File: src/rtl/frog_pkg.sv
// Shared types and widths for the frog tracker: game state, decoded move
// and the score/lives counter widths.
package frog_pkg;

  localparam int SCORE_W = 8;
  localparam int LIVES_W = 3;

  typedef enum logic [1:0] {
    PLAY = 2'd0,
    DEAD = 2'd1,
    OVER = 2'd2
  } state_t;

  typedef enum logic [2:0] {
    MV_NONE  = 3'd0,
    MV_UP    = 3'd1,
    MV_DOWN  = 3'd2,
    MV_LEFT  = 3'd3,
    MV_RIGHT = 3'd4
  } move_t;

endpackage

File: src/rtl/frog_tracker_move_arb.sv
// Picks one key pulse (U > D > L > R) and works out where the frog would land,
// applying the grid-edge wrap or clamp rules.
module frog_move_arb
  import frog_pkg::*;
#(
  parameter int ROWS = 16,
  parameter int COLS = 16,
  parameter int WRAP = 0,
  localparam int RW = (ROWS > 1) ? $clog2(ROWS) : 1,
  localparam int CW = (COLS > 1) ? $clog2(COLS) : 1
) (
  input  logic          u,
  input  logic          d,
  input  logic          l,
  input  logic          r,
  input  logic [RW-1:0] row,
  input  logic [CW-1:0] col,
  output move_t         move,
  output logic [RW-1:0] next_row,
  output logic [CW-1:0] next_col
);

  localparam logic [RW-1:0] LAST_ROW = RW'(ROWS - 1);
  localparam logic [CW-1:0] LAST_COL = CW'(COLS - 1);

  always_comb begin
    move     = MV_NONE;
    next_row = row;
    next_col = col;
    if (u) begin
      move = MV_UP;
      if (row != '0) next_row = row - 1'b1;
    end else if (d) begin
      move = MV_DOWN;
      if (row != LAST_ROW) next_row = row + 1'b1;
    end else if (l) begin
      move = MV_LEFT;
      if (col != '0)     next_col = col - 1'b1;
      else if (WRAP != 0) next_col = LAST_COL;
    end else if (r) begin
      move = MV_RIGHT;
      if (col != LAST_COL) next_col = col + 1'b1;
      else if (WRAP != 0)  next_col = '0;
    end
  end

endmodule

File: src/rtl/frog_tracker.sv
// Frog position, lives, respawn delay, win detection and score for the LED
// grid game; drives the one-hot green pixel plane.
module frog_tracker
  import frog_pkg::*;
#(
  parameter int ROWS        = 16,
  parameter int COLS        = 16,
  parameter int START_ROW   = 15,
  parameter int START_COL   = 7,
  parameter int WRAP        = 0,
  parameter int LIVES       = 3,
  parameter int RESPAWN_CYC = 4,
  localparam int RW = (ROWS > 1) ? $clog2(ROWS) : 1,
  localparam int CW = (COLS > 1) ? $clog2(COLS) : 1
) (
  input  logic                       Clock,
  input  logic                       reset,
  input  logic                       L,
  input  logic                       R,
  input  logic                       U,
  input  logic                       D,
  input  logic                       lost,
  output logic [ROWS-1:0][COLS-1:0]  GrnPixels,
  output logic [RW-1:0]              row,
  output logic [CW-1:0]              col,
  output logic [LIVES_W-1:0]         lives_left,
  output logic [SCORE_W-1:0]         score,
  output logic                       win,
  output logic                       game_over
);

  localparam int NW = (RESPAWN_CYC > 1) ? $clog2(RESPAWN_CYC) : 1;
  localparam logic [RW-1:0]      START_R  = RW'(START_ROW);
  localparam logic [CW-1:0]      START_C  = CW'(START_COL);
  localparam logic [LIVES_W-1:0] LIVES_I  = LIVES_W'(LIVES);
  localparam logic [NW-1:0]      LAST_CNT = NW'(RESPAWN_CYC - 1);

  state_t        state;
  logic [NW-1:0] cnt;
  move_t         move;
  logic [RW-1:0] nrow;
  logic [CW-1:0] ncol;

  frog_move_arb #(.ROWS(ROWS), .COLS(COLS), .WRAP(WRAP)) u_arb (
    .u        (U),
    .d        (D),
    .l        (L),
    .r        (R),
    .row      (row),
    .col      (col),
    .move     (move),
    .next_row (nrow),
    .next_col (ncol)
  );

  // win is a one-cycle pulse; while it is high the frog sits on row 0 and the
  // next edge either banks the crossing or, if hit, takes the collision instead.
  always_ff @(posedge Clock or negedge reset) begin
    if (!reset) begin
      state      <= PLAY;
      row        <= START_R;
      col        <= START_C;
      lives_left <= LIVES_I;
      score      <= '0;
      win        <= 1'b0;
      game_over  <= 1'b0;
      cnt        <= '0;
    end else begin
      win <= 1'b0;
      case (state)
        PLAY: begin
          if (lost) begin
            if (lives_left <= LIVES_W'(1)) begin
              lives_left <= '0;
              state      <= OVER;
              game_over  <= 1'b1;
            end else begin
              lives_left <= lives_left - 1'b1;
              state      <= DEAD;
              cnt        <= '0;
            end
          end else if (win) begin
            if (score != '1) score <= score + 1'b1;
            row <= START_R;
            col <= START_C;
          end else if (move != MV_NONE) begin
            row <= nrow;
            col <= ncol;
            win <= (move == MV_UP) && (nrow == '0) && (row != '0);
          end
        end
        DEAD: begin
          if (cnt == LAST_CNT) begin
            state <= PLAY;
            row   <= START_R;
            col   <= START_C;
          end else begin
            cnt <= cnt + 1'b1;
          end
        end
        OVER: ;
        default: state <= PLAY;
      endcase
    end
  end

  always_comb begin
    GrnPixels = '0;
    if (state == PLAY) GrnPixels[row][col] = 1'b1;
  end

endmodule

File: config.mk
export PLATFORM = ihp-sg13g2
export DESIGN_NAME = frog_tracker
export DESIGN_NICKNAME = d
export VERILOG_FILES = /design/src/rtl/frog_pkg.sv /design/src/rtl/frog_tracker_move_arb.sv /design/src/rtl/frog_tracker.sv
export SDC_FILE = /design/constraint.sdc
export NUM_CORES = 1
export LEC_CHECK = 0
export BUFFER_PORTS_ARGS = -buffer_cell sg13g2_buf_2
export CAP_MARGIN = 20
export CORE_ASPECT_RATIO = 0.8
export CORE_MARGIN = 25
export CORE_UTILIZATION = 36
export CTS_BUF_LIST = sg13g2_buf_16
export DETAILED_ROUTE_END_ITERATION = 10
export GPL_ROUTABILITY_DRIVEN = 0
export PLACE_DENSITY = 0.75
export SLEW_MARGIN = 20
export SYNTH_ARGS = -nofsm -noshare
export SYNTH_HDL_FRONTEND = slang
export SYNTH_SLANG_ARGS = --single-unit
File: constraint.sdc
create_clock -name Clock -period 1.7 [get_ports Clock]
set_input_delay 0.34 -clock Clock [delete_from_list [all_inputs] [get_ports Clock]]
set_output_delay 0.34 -clock Clock [all_outputs]
set_load 0.05 [all_outputs]
# Word level (Yosys, flattened, before mapping)
# Cells that the tools add are included.
# word_totals
word_cells,99
latchBits,0
ramBits,0
n_memories,0
rom_bits,0
register_bits,25
# op_classes
n_eq_ne,18
shifts,0
bitwise_logic,2
n_lt_le_gt_ge,5
div,0
n_mul,0
n_addsub,7
reduce_logical,17
n_mux,42
# op_table
op,n
256-bit 2-to-1 mux,1
4-bit 2-to-1 mux,18
16-bit demux with 4-bit select,1
16-bit 2-to-1 mux,1
4-bit case mux with 2 select lines,2
3-bit 2-to-1 mux,5
2-bit 2-to-1 mux,6
"4-bit != test, second input constant",3
4-bit AND reduction,3
"4-bit by 5-bit < comparator with 1-bit output, second input constant",2
"2-bit != test, second input constant",5
"3-bit != test, second input constant",3
9-bit AND reduction,1
"4-bit by 1-bit adder with 4-bit output, second input constant",2
"8-bit by 1-bit adder with 8-bit output, second input constant",1
"4-bit by 1-bit >= comparator with 1-bit output, second input constant",2
"4-bit by 3-bit != test with 1-bit output, second input constant",2
"8-bit != test, second input constant",1
4-bit nonzero test,2
"4-bit by 1-bit subtractor with 4-bit output, second input constant",2
2-bit case mux with 3 select lines,1
3-bit AND reduction,2
1-bit 2-to-1 mux,5
1-bit demux with 4-bit select,1
14 further kinds,19

# Logic depth before layout (Yosys ltp)
# Gate-level depths: netlist of run 1.
# logic_depth
ltp_word,11
depth_mapped,8

# Cells and area by module
# A second synthesis of run 1 with hierarchy kept.
# hier_totals
cells_unflattened,555
hier_area_um2,6014.6
# modules_own_cells
mod,n_inst,area_per_inst_um2,cells_per_inst
frog_tracker,1,5225.4,476
frog_move_arb,1,789.2,79

# Worst setup path before layout of run 1
# OpenSTA, ideal clock, no wires.
# synth_path
path_type,register -> output
startpoint,register col[3]
endpoint,output GrnPixels[108] (netlist name)
arrival_ps,1310
stages_incl_launch_ff,8
path_slack_ps,50
cell_sequence,dfrbpq_1 buf_1 and2_1 buf_2 nand3_1 buf_4 buf_4 nor2_1
# synth_lines
element,line_no,rtl
from (decl),frog_tracker.sv:25,"output logic [CW-1:0] col,"
from (signal assigned),frog_tracker.sv:88,col <= ncol;
to (decl),frog_tracker.sv:23,"output logic [ROWS-1:0][COLS-1:0] GrnPixels,"

==> results of run 1 <==
routing by layer:
layer	GRT usage, %	part of all wire (%)
Metal2	26.43	56
Metal3	15.23	41
Metal4	0.3498	2.7
Metal5	0	0
registers in the layout, summed over array words and instances (netlist names):
| signal | flops |
|---|---|
| col | 4 |
| score | 8 |
| state | 2 |
| row | 4 |
| lives_left | 3 |
| cnt | 2 |
| win | 1 |
| game_over | 1 |
layout by cell type (no fill, tap or decap), types with 6 or more instances in the layout:
| master | Yosys | routed |
|---|---|---|
| dfrbpq_1 | 25 | 22 |
| nand3_1 | 16 | 16 |
| buf_1 | 3 | 77 |
| nand2_2 | 23 | 23 |
| buf_2 | 14 | 279 |
| o21ai_1 | 9 | 9 |
| or2_1 | 6 | 6 |
| inv_1 | 15 | 18 |
| buf_8 | 9 | 9 |
| nor2_1 | 218 | 210 |
| and2_1 | 7 | 6 |
| nand2_1 | 13 | 13 |
| xnor2_1 | 6 | 6 |
| nor2_2 | 58 | 66 |
| a21oi_1 | 10 | 10 |
| buf_4 | 30 | 19 |
area by class of cell:
cell class,count,area [um^2]
timing repair buffer,384,3578
clock buffer,5,226.8
sequential,25,1230
clock inverter,3,16.33
fill,1037,7455
multi-input combinational,417,3796
inverter,15,81.65
logic make-up (layout without fill, tap and decap cells):
logic type / after synthesis / count (layout) / synth area share (%)
AOI/OAI and AO/OA: 30 / 30 / 5.097
xor gates and xnor gates: 9 / 9 / 2.160
buffers and inverters: 75 / 407 / 17.52
DFF: 25 / 25 / 20.25
muxes: 4 / 4 / 1.230
and+or+nand+nor: 374 / 374 / 53.75
power breakdown:
| part | total (uW) | internal (uW) | switching, uW |
|---|---|---|---|
| combinational | 1020 | 274 | 745 |
| sequential | 1050 | 950 | 96.8 |
| clock | 610 | 434 | 176 |
through the flow:
step / hold slack [ps] / worst slack, ps
after detailed placement: 278.3 / 106.0
after global placement: 272.4 / 146.8
after CTS: 287.8 / 0.8723
final: 283.5 / 52.74
after floorplan: 272.4 / 49.98
after global routing: 299.0 / -46.85
critical path, cell delays in order (launching register included):
cell	delay [ps]
dfrbpq_2	220
or2_1	170
nor3_2	190
nand2_2	180
buf_1	120
buf_1	90
nor2_2	70
buf_4	140
worst paths after layout:
| kind | slack (ps) | from | end | cells past startpoint |
|---|---|---|---|---|
| setup / recovery | 50 | state[0] | GrnPixels[195] | 7 |
| hold / removal | 280 | game_over | game_over | 1 |
| setup reg to reg | 370 | row[2] | win | 8 |
| hold reg to reg | 280 | game_over | game_over | 1 |
| max in group asynchronous | 890 | reset | row[0] | 3 |
| min in group asynchronous | 410 | reset | game_over | 1 |
what timing repair did:
action / 4_1_cts / 5_1_grt
setup buffers: 4 / 14
resized for setup: 3 / 49
pin swaps: 2 / 9
setup endpoints to repair: 28 / 156
==> reports/results.tsv, run 1 <==
metric	value	unit
io_pins	284	
grt.overflow.total	0	
grt_pass1_vias	4437	
cts_sinks	25	
drt_iter0_drc	227	
fin_total_pwr	2677	uW
antenna_found_initial	0	
path_class	reg -> out	
synth_cell_types	37	
worst_ep_required_time	1360	ps
ys.warnings.count	1	
place_area	8279	um^2
cap_violations	0	
max_slew.worst_pin.slew	248.8	ps
p_per_area	299.8	nW/um^2
dp.cells	823	
hold_viol	0	
finalClockSkew	1.205	ps
area_growth_syn_to_layout	47.60	%
final_util	54.50	%
vias	4521	
syn_nets	524	
drc	0	
cp_max_fo	7	
p_leak	0.5145	uW
holdCritPathClass	reg -> reg	
relSlewSlack	90.08	%
netlist_instances	517	
numCtsBuffers	5	
synth_top_area_cell	nor2_1	
finalSetupViolCount	0	
yosysSeqAreaShare	20.25	%
wl_metal2	14.81	mm
drv_slew	0	
ant_nets	0	
final_area	8929	um^2
period_share	96.90	%
clock_latency	130	ps
via_per_inst	5.325	
coreArea	16380	um^2
start_kind	flip-flop	
grt_usage	10.18	%
grt_pass1_wl	36.93	mm
syn_area_per_cell	11.70	um^2
drv_fanout	0	
portBuffers	283	
hold_buffers	0	
drt_pass1_iterations	4	
n_antenna_cell	0	
drive_gt1_share	49.23	%
irDropWorstVdd	8.244	mV
wl_metal4	701	um
clockBufferDepth	2	
grt_max_degree	9	
nets	855	
die_x	194.9	um
htree_levels	2	
path_clk_slew	20	ps
place.detailed.hpwl	22.41	mm
final_cells	849	
fmax	607.1	MHz
synth_common_cells	nor2_1, nor2_2, buf_4	
ys_top_cells_by_area	nor2_1, dfrbpq_1, nor2_2, buf_4, nand2_2	
tns	0	ps
synth_top_area_share	26.16	%
status	completed	
die_h	165.9	um
wl_metal3	10.73	mm
fin_crit	1647	ps
dieArea	32350	um^2
cts_root_buf	buf_16	
cts_tree	done	
post_drt_wl_per_cell	30.91	um
start_util	36.92	%
cp_data_arrival_time	1310	ps
wirelength	26.24	mm
syn_area	6049	um^2
rows	30	
ys_seq_elements	25	
worstSetupEndpointType	output pin	
post-synth-top-count-cell	nor2_1	
rsz0062_at_grt	true	
taps	0	
synth_flop_cell	dfrbpq_1	
(Power assumes the default switching activity.)
==> run 2, diff against run 1 <==
CORE_MARGIN = unset   (was 25)
==> run 2 against run 1 <==
  * Non-clock buffer count rose by 5
  * Utilization fell by 0.75 points
  * Combinational power barely moved
  * Global-route usage rose by 0.54 points
  * Worst hold slack got worse by 2.3 ps
  * Wire length fell by 9.7%
  * Register-to-register slack barely moved
  * Clock skew barely moved
  * Critical path depth fell by 1
  * Cell area fell by 1.4%
  * Die area fell by 16%
  * Flip-flop and latch count did not move
  * Largest cell class unchanged
  * Largest power group unchanged
  * Highest routed layer unchanged
==> reports/results.tsv, run 2 (synthesis gave the netlist of run 1 again) <==
metric	value	unit	change
irDropWorstVdd	10.98	mV	was 8.244 mV
reg_top3	score (8), col (4), row (4)		unchanged
worst_ep_required_time	1360	ps	about the same
drv_fanout	0		unchanged
io_pins	284		unchanged
crit_buf_inv	3		unchanged
rows	30		unchanged
die_x	179.9	um	was 194.9 um
cp_max_fo	8		was 7
place.detailed.hpwl	20.25	mm	was 22.41 mm
drt_iter0_drc	230		was 227
p_per_area	303.6	nW/um^2	was 299.8 nW/um^2
startpoint	row[3]		was state[0]
numCtsBuffers	5		unchanged
clock_latency	130	ps	about the same
cp_num_cells	6		was 7
p_clk_share	22.7	%	was 22.8%
cpPeakStageDelay	230	ps	was 220 ps
largest_register_ffs	8		unchanged
wirelength	23.69	mm	was 26.24 mm
final_common_cell	buf_2		unchanged
final_cells	854		was 849
wl_metal3	10.06	mm	was 10.73 mm
p_leak	0.5184	uW	was 0.5145 uW
r2r_start	row[1]		was row[2]
n_antenna_cell	0		unchanged
path_cells	buf_2 -> nor2_1 -> nand2_2 -> buf_2 -> nor2_1 -> buf_2		was or2_1 -> nor3_2 -> nand2_2 -> buf_1 -> buf_1 -> nor2_2 -> buf_4
crit_family	buffers and inverters		was simple AND/OR/NAND/NOR gates
grt_pass1_wl	32.98	mm	was 36.93 mm
grt_pass1_vias	4458		was 4437
hold_depth	1		unchanged
rr_worst_depth	7		was 8
hold_start	game_over		unchanged
period_share	95.02	%	was 96.90%
slowest_stage	dfrbpq_1		was dfrbpq_2
tns	0	ps	unchanged
htree_levels	2		unchanged
swShare	37.79	%	was 38.03%
power_frac_seq	38.6	%	was 39.1%
area_growth_syn_to_layout	45.56	%	was 47.60%
grt_usage	10.73	%	was 10.18%
grt.overflow.total	0		unchanged
fmax	619.1	MHz	was 607.1 MHz
dp.cells	827		was 823
antenna_found_initial	0		unchanged
worstSetupEndpointType	output pin		unchanged
hold_viol	0		unchanged
nets	860		was 855
final_util	53.74	%	was 54.50%
drc	0		unchanged
cap_violations	0		unchanged
via_per_inst	5.398		was 5.325
p_comb_share	38.7	%	was 38.1%
coreArea	16380	um^2	unchanged
regMostFlops	score		unchanged
drive_gt1_share	48.36	%	was 49.23%
final_cell_mix	buf_2, nor2_1, buf_1		unchanged
die_h	150.9	um	was 165.9 um
cts_sinks	25		unchanged
ant_nets	0		unchanged
grt_max_degree	9		unchanged
relSlewSlack	90.28	%	was 90.08%
dieArea	27160	um^2	was 32350 um^2
holdCritPathClass	reg -> reg		unchanged
post_drt_wl_per_cell	27.74	um	was 30.91 um
fin_crit	1615	ps	was 1647 ps
max_slew.worst_pin.slew	243.8	ps	was 248.8 ps
hold_buffers	0		unchanged
taps	0		unchanged
wl_metal2	12.74	mm	was 14.81 mm
clockBufferDepth	2		unchanged
portBuffers	283		unchanged
fin_total_pwr	2673	uW	was 2677 uW
path_class	reg -> out		unchanged
vias	4610		was 4521
cp_data_arrival_time	1280	ps	was 1310 ps
start_util	36.92	%	unchanged
start_kind	flip-flop		unchanged
cts_root_buf	buf_16		unchanged
path_clk_slew	20	ps	about the same
status	completed		unchanged
intPower	1663	uW	was 1658 uW
drv_slew	0		unchanged
cts_tree	done		unchanged
drt_pass1_iterations	5		was 4
crit_path_frequent_cell	buf_2		was buf_1
finalClockSkew	1.603	ps	was 1.205 ps
finalSetupViolCount	0		unchanged
p_switching	1010	uW	was 1018 uW
wl_metal4	900	um	was 701 um
run 2: cell count changes in the layout (fill, tap and decap cells not counted), sizes merged:
cell and change:
buf +5
run 2: worst reg2reg max path: stages (launching register included):
cell	delay, ps
dfrbpq_1	190
buf_1	140
or4_1	310
buf_1	190
a21oi_1	110
nor2_1	50
a221oi_1	120
o21ai_1	90
run 2: routing by layer:
metal	up-vias	global-route usage, %	part of all wire, %
Metal2	2205	26.43	54
Metal5	-	0	0
Metal3	130	17.13	42
Metal1	2275	-	-
Metal4	0	0.4058	3.8
run 2: what timing repair did:
action                                  in CTS  in global routing
pin swaps                                    0                  9
gates resized for setup                      2                 25
hold endpoints to repair                     0                  0
setup buffers                                2                 17
endpoints found under the setup margin      17                173
run 2: final timing paths:
check	endpoint	slack [ps]
worst min register to register	game_over	280
max in group asynchronous	state[1]	960
worst min-delay path	game_over	280
worst max register to register	row[0]	370
min in group asynchronous	score[1]	430
worst max-delay path	GrnPixels[153]	80
run 2: cell type report:
type / count / area [um^2]
fillers: 1030 / 7579
clock inverters: 3 / 16.33
repair buffers: 389 / 3478
inverters: 15 / 83.46
flip-flops and latches: 25 / 1228
clock buffers: 5 / 226.8
multi-input cells: 417 / 3772
run 2: stage by stage:
step,hold WS (ps),setup slack [ps],cell area [um^2]
after floorplan,272.4,49.98,6049
after global placement,272.3,162.9,8301
after detailed placement,278.1,112.4,8301
after CTS,284.2,1.130,8562
after global routing,294.4,-1.171,8805
final,281.2,84.72,8805
run 2: power by group through the flow:
stage / Clock (uW) / Sequential, uW / Combinational (uW)
finish: 608 / 1030 / 1030
global route: 635 / 1050 / 1120
CTS: 612 / 1030 / 1020
detailed placement: 0 / 1030 / 1010
global placement: 0 / 1030 / 1000
floorplan: 0 / 1010 / 925
==> run 3, diff against run 2 <==
==> constraint.sdc (replaced) <==
create_clock -name Clock -period 1.5 [get_ports Clock]
set_input_delay 0.3 -clock Clock [delete_from_list [all_inputs] [get_ports Clock]]
set_output_delay 0.3 -clock Clock [all_outputs]
set_load 0.02 [all_outputs]
==> run 3 against run 2 <==
  * The flow now finishes with violations (negative setup slack)
  * Clock-buffer cell count did not move
  * Highest routed layer is now Metal5
  * Worst hold slack got worse by 3.6 ps
  * Largest cell class is now buffers
  * Largest power group unchanged
  * Sequential power up 16%
==> reports/results.tsv, run 3 (synthesis gave the netlist of run 1 again) <==
metric	value	unit	change
worst_ep_required_time	1200	ps	was 1360 ps
clockBufferDepth	2		unchanged
crit_family	simple AND/OR/NAND/NOR gates		was buffers and inverters
slowest_stage	dfrbpq_2		was dfrbpq_1
r2r_start	state[0]		was row[1]
dieArea	27160	um^2	unchanged
grt.overflow.total	0		unchanged
setup_ws	-2.345	ps	was 84.72 ps
finalClockSkew	1.747	ps	was 1.603 ps
drt_pass1_iterations	4		was 5
final_common_cell	buf_2		unchanged
max_slew.worst_pin.slew	248.6	ps	was 243.8 ps
period_share	100.2	%	
antenna_found_initial	0		unchanged
whs	277.6	ps	was 281.2 ps
area_growth_syn_to_layout	55.22	%	was 45.56%
vias	4765		was 4610
worstSetupEndpointType	output pin		unchanged
relSlewSlack	90.08	%	was 90.28%
cpPeakStageDelay	200	ps	was 230 ps
cts_sinks	25		unchanged
wl_metal2	13.63	mm	was 12.74 mm
wirelength	24.78	mm	was 23.69 mm
violations	negative setup slack		
die_h	150.9	um	unchanged
drive_gt1_share	54.12	%	was 48.36%
clock_latency	140	ps	was 130 ps
hold_depth	1		unchanged
io_pins	284		unchanged
dr.max_layer_used	Metal5		was Metal4
taps	0		unchanged
drv_fanout	0		unchanged
cp_max_fo	7		was 8
crit_buf_inv	3		unchanged
grt_usage	10.88	%	was 10.73%
fin_crit	1502	ps	
path_class	reg -> out		unchanged
finalSetupViolCount	1		was 0
coreArea	16380	um^2	unchanged
grt_pass1_vias	4516		was 4458
rr_worst_depth	6		was 7
irDropWorstVdd	9.216	mV	was 10.98 mV
p_per_area	322.2	nW/um^2	was 303.6 nW/um^2
crit_path_frequent_cell	buf_8		was buf_2
rsz0062_at_grt	true		
portBuffers	283		unchanged
hold_start	game_over		unchanged
wl_metal3	10.18	mm	was 10.06 mm
hold_viol	0		unchanged
final_util	57.31	%	was 53.74%
start_kind	flip-flop		unchanged
drv_slew	0		unchanged
post_drt_wl_per_cell	28.35	um	was 27.74 um
status	complete, but fails checks		was completed
place.detailed.hpwl	20.07	mm	was 20.25 mm
p_leak	0.4985	uW	was 0.5184 uW
tns	-2.345	ps	was 0 ps
cts_tree	done		unchanged
drc	0		unchanged
largest_register_ffs	8		unchanged
fill_cells	991		was 1030
ff2ff_setup_slack	290	ps	was 370 ps
cts_root_buf	buf_16		unchanged
htree_levels	2		unchanged
crit_path_end	GrnPixels[81]		was GrnPixels[153]
path_cells	or2_1 -> nor3_2 -> buf_1 -> nand2_2 -> buf_8 -> nor2_2 -> buf_8		was buf_2 -> nor2_1 -> nand2_2 -> buf_2 -> nor2_1 -> buf_2
regMostFlops	score		unchanged
grt_max_degree	9		unchanged
rows	30		unchanged
die_x	179.9	um	unchanged
numCtsBuffers	5		unchanged
cap_violations	0		unchanged
holdCritPathClass	reg -> reg		unchanged
start_util	36.92	%	unchanged
grt_pass1_wl	33.49	mm	was 32.98 mm
rr_endpoint	row[0]		unchanged
drt_iter0_drc	252		was 230
final_cell_mix	buf_2, nor2_1, nor2_2		was buf_2, nor2_1, buf_1
path_clk_slew	20	ps	about the same
wl_metal4	951	um	was 900 um
ant_nets	0		unchanged
startpoint	state[0]		was row[3]
cp_data_arrival_time	1200	ps	was 1280 ps
nets	880		was 860
fmax	665.6	MHz	
via_per_inst	5.452		was 5.398
cp_num_cells	7		was 6
reg_top3	score (8), col (4), row (4)		unchanged
n_antenna_cell	0		unchanged
==> run 3: repair_timing <==
item | in CTS | in global routing
setup buffers | 11 | 23
hold buffers | 0 | 0
setup endpoints to repair | 121 | 237
pin swaps | 6 | 12
gates resized for setup | 19 | 83
==> run 3: how the worst min path moves through the flow <==
stage	to	slack, ps
finish	game_over	280
global route	game_over	290
CTS	game_over	280
detailed placement	game_over	270
global placement	game_over	270
floorplan	lives_left[0]	270
==> run 3: worst register-to-register path, stage by stage (launching register included) <==
cell      delay (ps)
dfrbpq_2         200
buf_1            110
nor3_2           240
a21oi_2           90
nand2b_2         170
nand2b_2         160
o21ai_1          100
==> run 3: power by group <==
group | switching (uW) | total, uW | internal (uW)
sequential | 110 | 1190 | 1080
clock | 206 | 698 | 492
combinational | 760 | 1130 | 375
total | 1080 | 3020 | 1950
==> run 3: area by class of cell <==
cell class / instances / area, um^2 / area share (%)
clock inverters: 3 / 16.33 / 0.1739
multi-input cells: 417 / 3832 / 40.81
inverters: 15 / 87.09 / 0.9275
repair buffers: 409 / 3990 / 42.49
flip-flops and latches: 25 / 1237 / 13.18
clock buffers: 5 / 226.8 / 2.415
==> run 3: metal layers <==
layer,vias to the layer above,global-route usage (%)
Metal1,2324,-
Metal2,2259,27.46
Metal3,179,16.96
Metal4,3,0.3044
Metal5,-,0
==> run 3: per-stage QoR <==
stage	worst slack, ps	cell area (um^2)	instances	total power (uW)
floorplan	177.1	6049	517	2078
global placement	89.39	8392	833	2210
detailed placement	62.69	8392	833	2218
CTS	-6.380	8803	852	2948
global route	-51.31	9390	874	3168
finish	-2.345	9390	874	3025
